--- config.mk ---
export PLATFORM = ihp-sg13g2
export DESIGN_NAME = fifo_rd_stream
export DESIGN_NICKNAME = d
export VERILOG_FILES = /design/src/rtl/fifo_rd_stream.sv
export SDC_FILE = /design/constraint.sdc
export NUM_CORES = 1
export LEC_CHECK = 0
export ABC_AREA = 1
export CAP_MARGIN = 10
export CORE_AREA = 20 20 83 86
export CTS_BUF_LIST = sg13g2_buf_16
export DETAILED_ROUTE_END_ITERATION = 16
export DIE_AREA = 0 0 103 106
export DONT_BUFFER_PORTS = 1
export MAX_ROUTING_LAYER = Metal4
export PLACE_DENSITY = 0.65
export SLEW_MARGIN = 20
export SYNTH_ARGS = -nofsm -noshare
export SYNTH_HDL_FRONTEND = slang
export SYNTH_SLANG_ARGS = --single-unit
--- constraint.sdc ---
create_clock -name clk -period 2.34 [get_ports clk]
set_input_delay 0.117 -clock clk [delete_from_list [all_inputs] [get_ports clk]]
set_output_delay 0.117 -clock clk [all_outputs]
set_load 0.01 [all_outputs]
--- src/rtl/fifo_rd_stream.sv ---
// Read-side drain of the synchronous FIFO: issues reads, captures the returned word one cycle later
// and presents it as a valid/ready stream through a small skid buffer. Define FIFO_RD_STREAM_STATS_EN for counters.
`timescale 1ns/1ps

module fifo_rd_stream #(
  parameter int DATA_W    = 8,
  parameter int BUF_DEPTH = 2
) (
  input  logic                               clk,
  input  logic                               rstn,
  input  logic                               i_flush,
  input  logic                               i_fifo_empty,
  input  logic [DATA_W-1:0]                  i_fifo_rddata,
  output logic                               o_fifo_rden,
  output logic                               o_m_valid,
  input  logic                               i_m_ready,
  output logic [DATA_W-1:0]                  o_m_data,
`ifdef FIFO_RD_STREAM_STATS_EN
  output logic [$clog2(BUF_DEPTH+1)-1:0]     o_buf_count,
  output logic [31:0]                        o_word_cnt,
  output logic [31:0]                        o_stall_cnt
`else
  output logic [$clog2(BUF_DEPTH+1)-1:0]     o_buf_count
`endif
);

  localparam int CNT_W = $clog2(BUF_DEPTH + 1);
  localparam int PTR_W = $clog2(BUF_DEPTH);
  localparam int LVL_W = CNT_W + 1;

  typedef logic [PTR_W-1:0] ptr_t;
  typedef logic [LVL_W-1:0] lvl_t;

  logic [DATA_W-1:0] mem_q [BUF_DEPTH];
  logic [DATA_W-1:0] mem_d [BUF_DEPTH];
  ptr_t              wr_ptr_q, wr_ptr_d;
  ptr_t              rd_ptr_q, rd_ptr_d;
  logic [CNT_W-1:0]  count_q, count_d;
  logic              inflight_q, inflight_d;
  logic              pop;
  lvl_t              level;

  // Explicit compare-and-reset so non-power-of-two depths wrap correctly.
  function automatic ptr_t ptr_inc(input ptr_t p);
    return (p == ptr_t'(BUF_DEPTH - 1)) ? '0 : p + ptr_t'(1);
  endfunction

  assign o_m_valid   = (count_q != '0);
  assign o_m_data    = mem_q[rd_ptr_q];
  assign o_buf_count = count_q;
  assign pop         = o_m_valid & i_m_ready;

  // Occupancy after this edge if no read is issued; pop is a legal credit, which keeps full rate.
  assign level       = lvl_t'(count_q) + lvl_t'(inflight_q) - lvl_t'(pop);
  assign o_fifo_rden = rstn & ~i_flush & ~i_fifo_empty & (level < lvl_t'(BUF_DEPTH));

  // NOTE: every always_comb output gets its default first, so no path can infer a latch.
  always_comb begin
    mem_d      = mem_q;
    wr_ptr_d   = wr_ptr_q;
    rd_ptr_d   = rd_ptr_q;
    count_d    = count_q;
    inflight_d = o_fifo_rden;
    if (i_flush) begin
      wr_ptr_d   = '0;
      rd_ptr_d   = '0;
      count_d    = '0;
      inflight_d = 1'b0;
    end else begin
      if (inflight_q) begin
        mem_d[wr_ptr_q] = i_fifo_rddata;
        wr_ptr_d        = ptr_inc(wr_ptr_q);
      end
      if (pop) begin
        rd_ptr_d = ptr_inc(rd_ptr_q);
      end
      case ({inflight_q, pop})
        2'b10:   count_d = count_q + CNT_W'(1);
        2'b01:   count_d = count_q - CNT_W'(1);
        default: count_d = count_q;
      endcase
    end
  end

  // NOTE: sequential state uses non-blocking assignments so all flops sample pre-edge values.
  always_ff @(posedge clk or negedge rstn) begin
    if (!rstn) begin
      // NOTE: the storage is reset because o_m_data exposes the head entry and must read 0 out of reset.
      mem_q      <= '{default: '0};
      wr_ptr_q   <= '0;
      rd_ptr_q   <= '0;
      count_q    <= '0;
      inflight_q <= 1'b0;
    end else begin
      mem_q      <= mem_d;
      wr_ptr_q   <= wr_ptr_d;
      rd_ptr_q   <= rd_ptr_d;
      count_q    <= count_d;
      inflight_q <= inflight_d;
    end
  end

`ifdef FIFO_RD_STREAM_STATS_EN
  logic [31:0] word_cnt_q, word_cnt_d;
  logic [31:0] stall_cnt_q, stall_cnt_d;

  always_comb begin
    word_cnt_d  = word_cnt_q;
    stall_cnt_d = stall_cnt_q;
    if (i_flush) begin
      word_cnt_d  = '0;
      stall_cnt_d = '0;
    end else begin
      if (pop) begin
        word_cnt_d = word_cnt_q + 32'd1;
      end
      if (o_m_valid && !i_m_ready && (stall_cnt_q != '1)) begin
        stall_cnt_d = stall_cnt_q + 32'd1;
      end
    end
  end

  always_ff @(posedge clk or negedge rstn) begin
    if (!rstn) begin
      word_cnt_q  <= '0;
      stall_cnt_q <= '0;
    end else begin
      word_cnt_q  <= word_cnt_d;
      stall_cnt_q <= stall_cnt_d;
    end
  end

  assign o_word_cnt  = word_cnt_q;
  assign o_stall_cnt = stall_cnt_q;
`endif

endmodule

==> results of run 1 <==
critical path, delay by kind of cell (launching register included):
family / cells / cell delay [ps]
AOI/OAI and AO/OA: 1 / 80
xor gates and xnor gates: 1 / 180
DFF: 1 / 260
and+or+nand+nor: 3 / 330
power groups by stage:
stage	sequential [W]	combinational [W]	clock, W
4_1_cts	0.000647	0.000163	0.000434
3_3_place_gp	0.000646	0.000158	0
5_1_grt	0.000653	0.000182	0.000448
6_report	0.000645	0.000158	0.000428
3_5_place_dp	0.000650	0.000162	0
2_1_floorplan	0.000637	0.000136	0
final cells by class:
class / instances / area (um^2)
clock buffers: 5 / 227
clock inverters: 3 / 16.3
fillers: 216 / 1750
inverters: 13 / 70.8
multi-input cells: 65 / 642
flip-flops and latches: 21 / 1030
repair buffers: 5 / 36.3
state kept, by name, indices dropped and copies added (netlist names):
name / count
mem_q: 16
inflight_q: 1
o_buf_count: 2
rd_ptr_q: 1
wr_ptr_q: 1
cells by family (layout without fill, tap and decap cells):
| kind of cell | count (synthesis) | after routing | share of synthesized area, % |
|---|---|---|---|
| buffers and inverters | 18 | 26 | 6.97 |
| and+or+nand+nor | 35 | 35 | 16.0 |
| muxes | 8 | 8 | 8.08 |
| xor gates and xnor gates | 1 | 1 | 0.808 |
| DFF | 21 | 21 | 57.3 |
| AOI/OAI and AO/OA | 21 | 21 | 10.9 |
metrics by stage:
step / cell area (um^2) / cells / hold slack, ps / total power (W)
floorplan: 1800 / 104 / 176 / 0.000773
global placement: 1780 / 104 / 181 / 0.000804
detailed placement: 1780 / 104 / 181 / 0.000812
CTS: 2020 / 112 / 39.7 / 0.00124
global route: 2020 / 112 / 36.9 / 0.00128
finish: 2020 / 112 / 42.8 / 0.00123
synth_stat cells (all sizes together):
cell / count
nand3b: 1
o21ai: 18
dfrbpq: 21
a21oi: 3
mux2: 8
nor2b: 1
nor3: 1
inv: 13
nand3: 6
buf: 5
nand2: 21
and2: 1
xnor2: 1
nor2: 3
nand4: 1
path summary, 6_finish.rpt:
kind / endpoint / from / cells after the start / slack, ps
min in group asynchronous: o_buf_count[0] / rstn / 0 / 80
max in group asynchronous: mem_q[14] / rstn / 0 / 2230
setup / recovery: o_fifo_rden / o_buf_count[0] / 5 / 1230
setup reg to reg: inflight_q / o_buf_count[0] / 5 / 1350
hold / removal: o_buf_count[0] / i_flush / 1 / 40
hold reg to reg: mem_q[3] / mem_q[3] / 2 / 290
metal layers:
metal	vias to the layer above	part of all wire (%)	routed length, um	GRT usage (%)
Metal5	-	0	0	-
Metal1	373	-	-	-
Metal3	0	44	1260	6.16
Metal2	311	56	1630	10.6
Metal4	0	0	0	0
layout by cell type, fill, tap and decap left out, types with 2 or more instances in the layout:
cell type	count
nor2_1	2
nand3_1	6
a21oi_1	2
dfrbpq_1	21
nand2_1	21
buf_16	5
mux2_1	8
o21ai_1	18
inv_1	16
buf_1	5
==> impl_metrics.py, run 1 <==
metrics = {
    "clock_network": {
        "clock_sinks": 21,
        "postCtsSetupBuffers": 0,
        "htree_num_levels": 2,
        "cts_buffers": 5,
        "cts_resized": 0,
        "clk_path_buf_depth": 2,
        "holdBufCountCts": 0,
        "cts_tree": "done",
        "path_clk_slew_ps": 20,
        "clock-root-buffer": "buf_16",
        "clock_latency_ps": 130,
    },
    "layout": {
        "final_core_util_pct": 53.6,
        "layout.nets": 124,
        "area_growth_pct": 12.5,
        "drive_gt1_share_pct": 7.14,
        "antennaDiodeCount": 0,
    },
    "setup_path": {
        "worst_setup_path_start_kind": "flip-flop",
        "slowest_delay_ps": 260,
        "criticalPathCategory": "reg2out",
        "cp_max_fo": 7,
        "endpoint_kind": "output pin",
        "cpMaxStageDelayCell": "dfrbpq_1",
        "cp.arrival_ps": 990,
        "cp_data_required_time_ps": 2220,
        "crit_chain": "nor2_2, nor2b_2, xnor2_1, and2_1, a21oi_2",
    },
    "logic_synthesis": {
        "yosysTopAreaCell": "dfrbpq_1",
        "yosys_register_bits": 21,
        "yosysWarnings": 1,
        "syn_area_mm2": 0.00180,
        "syn-num-nets": 117,
        "synthTopCellsByArea": "dfrbpq_1 (57%), o21ai_1 (9.1%), nand2_1 (8.5%)",
        "synth_top_area_share_pct": 57.3,
        "synth_cells": 104,
        "synth_seq_area_share_pct": 57.3,
        "synth_area_per_cell_um2": 17.3,
        "ys_types": 19,
    },
    "die": {
        "ios": 25,
        "dieArea_mm2": 0.0109,
        "tap_cells": 0,
        "start_util_pct": 47.6,
        "die_w_um": 103,
        "rows": 16,
        "die_h_um": 106,
        "placeableCoreArea_mm2": 0.00377,
    },
    "grt": {
        "grt_pass1_vias": 735,
        "gr-total-overflow": 0,
        "grt_max_degree": 23,
        "grt_pass1_wl_um": 4710,
        "antenna_found_initial": 0,
        "grt_use_total_pct": 5.66,
    },
    "sta": {
        "rsz0062_at_grt": "false",
        "hold_violations": 0,
        "max_freq_mhz": 900,
        "finalSetupTns_ps": 0,
        "worst_pin_slew_ps": 212,
        "timing.final.crit_share_pct": 47.5,
        "setup_violations": 0,
        "min_period_ps": 1110,
        "drv_fanout": 0,
        "fin_skew_ps": 1.22,
        "setup_ws_ps": 1230,
        "maxSlewViolCount": 0,
        "slew_headroom_pct": 91.5,
    },
    "place": {
        "post-dp-hpwl_um": 2200,
        "numPortBuffers": 0,
        "gp_congestion": 0.631,
        "pre_cts_ws_ps": 1350,
    },
    "power_and_ir_drop": {
        "p_leak_nw": 121,
        "p_comb_share_pct": 12.8,
        "ir_drop_mv": 5.67,
        "p_seq_share_pct": 52.4,
        "p_per_area_mw_per_mm2": 609,
        "netSwitchingFraction_pct": 19.2,
        "pwr-share-clk_pct": 34.8,
        "internal_power_w": 0.000994,
        "switchingPower_w": 0.000237,
    },
    "detailed_routing": {
        "via_per_inst": 6.11,
        "avgRoutedWirePerCell_um": 25.8,
        "ant_nets": 0,
        "drt_wl_total_um": 2890,
        "via_count": 684,
        "drc": 0,
        "drtIter0Drc": 37,
        "first_pass_iters": 2,
    },
    "status": {
        "status": "finished, final reports clean",
    },
    "hold_path": {
        "hp-class": "in2reg",
    },
    "flow_run": {
        "maxCapViolCount": 0,
    },
}
Note: power is estimated with default switching activity, not from simulation.
==> inputs of run 2 (changes only) <==
==> constraint.sdc (replaced) <==
create_clock -name clk -period 1.15 [get_ports clk]
set_input_delay 0.0575 -clock clk [delete_from_list [all_inputs] [get_ports clk]]
set_output_delay 0.0575 -clock clk [all_outputs]
set_load 0.01 [all_outputs]
==> impl_metrics.py, run 2 (synthesized netlist as in run 1, its figures left out) <==
metrics = {
    "status": {
        "status": "finished, final reports clean",
    },
    "place": {
        "post-dp-hpwl_um": 2230,
        "gp_congestion": 0.638,
        "pre_cts_ws_ps": 238,
        "numPortBuffers": 0,
        "placed_cells": 106,
    },
    "clock_network": {
        "htree_num_levels": 2,
        "postCtsSetupBuffers": 0,
        "cts_tree": "done",
        "cts_resized": 0,
        "holdBufCountCts": 1,
        "clock_latency_ps": 130,
        "cts_buffers": 5,
        "clock-root-buffer": "buf_16",
        "path_clk_slew_ps": 20,
        "clock_sinks": 21,
        "clk_path_buf_depth": 2,
    },
    "setup_path": {
        "crit_buf_inv": 0,
        "rr_worst_depth": 6,
        "slowest_delay_ps": 180,
        "worst-path-stages": 5,
        "critical_path.top_delay_family": "simple AND/OR/NAND/NOR gates",
        "worst_setup_path_start_kind": "flip-flop",
        "crit_chain": "nor2_2, nor2b_2, xnor2_1, and2_1, a21oi_2",
        "cp_data_required_time_ps": 1090,
        "cp.arrival_ps": 870,
        "cp_max_fo": 5,
        "endpoint_kind": "output pin",
        "criticalPathCategory": "reg2out",
        "cpMaxStageDelayCell": "dfrbpq_1",
    },
    "detailed_routing": {
        "wirelength_metal2_um": 1590,
        "drc": 0,
        "avgRoutedWirePerCell_um": 25.6,
        "via_count": 695,
        "wl_metal4_um": 18,
        "first_pass_iters": 4,
        "via_per_inst": 6.04,
        "dr_wl_metal3_um": 1340,
        "drt_wl_total_um": 2940,
        "ant_nets": 0,
        "drtIter0Drc": 33,
    },
    "die": {
        "die_w_um": 103,
        "tap_cells": 0,
        "die_h_um": 106,
        "placeableCoreArea_mm2": 0.00377,
        "dieArea_mm2": 0.0109,
        "rows": 16,
        "ios": 25,
        "start_util_pct": 47.6,
    },
    "power_and_ir_drop": {
        "pwr-share-clk_pct": 34.7,
        "internal_power_w": 0.00203,
        "p_per_area_mw_per_mm2": 1230,
        "ir_drop_mv": 9.63,
        "p_seq_share_pct": 51.6,
        "p_comb_share_pct": 13.6,
        "netSwitchingFraction_pct": 19.5,
        "p_leak_nw": 122,
        "switchingPower_w": 0.000493,
    },
    "layout": {
        "post_layout_nonfiller_instances": 115,
        "area_growth_pct": 14.2,
        "regMostFlops": "mem_q",
        "largest_reg_flops": 16,
        "layout.nets": 127,
        "drive_gt1_share_pct": 6.96,
        "n_fill_cell": 202,
        "antennaDiodeCount": 0,
        "multiInputGateArea_um2": 642,
        "final_cell_mix": "nand2_1 (21), dfrbpq_1 (21), o21ai_1 (18)",
        "regArea_mm2": 0.00103,
    },
    "grt": {
        "grt_use_total_pct": 5.68,
        "grt_max_degree": 23,
        "grt_pass1_wl_um": 4540,
        "antenna_found_initial": 0,
        "gr-total-overflow": 0,
        "grt_pass1_vias": 717,
    },
    "sta": {
        "min_period_ps": 930,
        "worst_pin_slew_ps": 227,
        "hold_violations": 0,
        "max_freq_mhz": 1080,
        "drv_fanout": 0,
        "rsz0062_at_grt": "false",
        "fin_skew_ps": 1.23,
        "maxSlewViolCount": 0,
        "finalSetupTns_ps": 0,
        "setup_violations": 0,
        "setup_ws_ps": 220,
        "timing.final.crit_share_pct": 80.9,
        "slew_headroom_pct": 90.9,
    },
    "hold_path": {
        "hp-class": "in2async",
    },
    "flow_run": {
        "maxCapViolCount": 0,
    },
}
run 2: changes by cell type in the layout (fill, tap and decap cells not counted), sizes merged:
| cell | change |
|---|---|
| buf | +2 |
| dlygate4sd3 | +1 |
run 2: area by class of cell:
| cell class | instances | share of cell area, % |
|---|---|---|
| Clock buffer | 5 | 11.1 |
| Multi-Input combinational cell | 65 | 31.3 |
| Timing Repair Buffer | 8 | 3.27 |
| Inverter | 13 | 3.45 |
| Clock inverter | 3 | 0.796 |
| Sequential cell | 21 | 50.1 |
run 2: path summary, 6_finish.rpt:
check                                       from              to  slack (ps)
worst min-delay path                        rstn  o_buf_count[0]          20
min in group clk                i_fifo_rddata[3]        mem_q[3]          50
worst max register to register    o_buf_count[1]  o_buf_count[1]         240
worst min register to register          mem_q[3]        mem_q[3]         290
worst max-delay path              o_buf_count[0]     o_fifo_rden         220
max in group asynchronous                   rstn        mem_q[6]        1100
run 2: routing by layer:
metal | vias up | track usage, % | share of wire, %
Metal1 | 378 | - | -
Metal2 | 313 | 9.75 | 54
Metal3 | 4 | 6.85 | 46
Metal4 | 0 | 0 | 0.61
Metal5 | - | - | 0
run 2: per-stage QoR:
step           util (%)  hold WS, ps  power (W)  cell area, um^2
3_3_place_gp       47.5          123    0.00165             1790
4_1_cts            54.4         23.1    0.00255             2050
3_5_place_dp       47.5          122    0.00166             1790
2_1_floorplan         -          116    0.00157             1800
5_1_grt            54.4         18.1    0.00262             2050
6_report           54.4         21.6    0.00252             2050
run 2: power groups by stage:
stage	Clock [W]	Sequential (W)	Combinational (W)
finish	0.000876	0.00130	0.000344
global route	0.000911	0.00132	0.000385
CTS	0.000888	0.00130	0.000354
detailed placement	0	0.00131	0.000349
global placement	0	0.00131	0.000340
floorplan	0	0.00130	0.000276
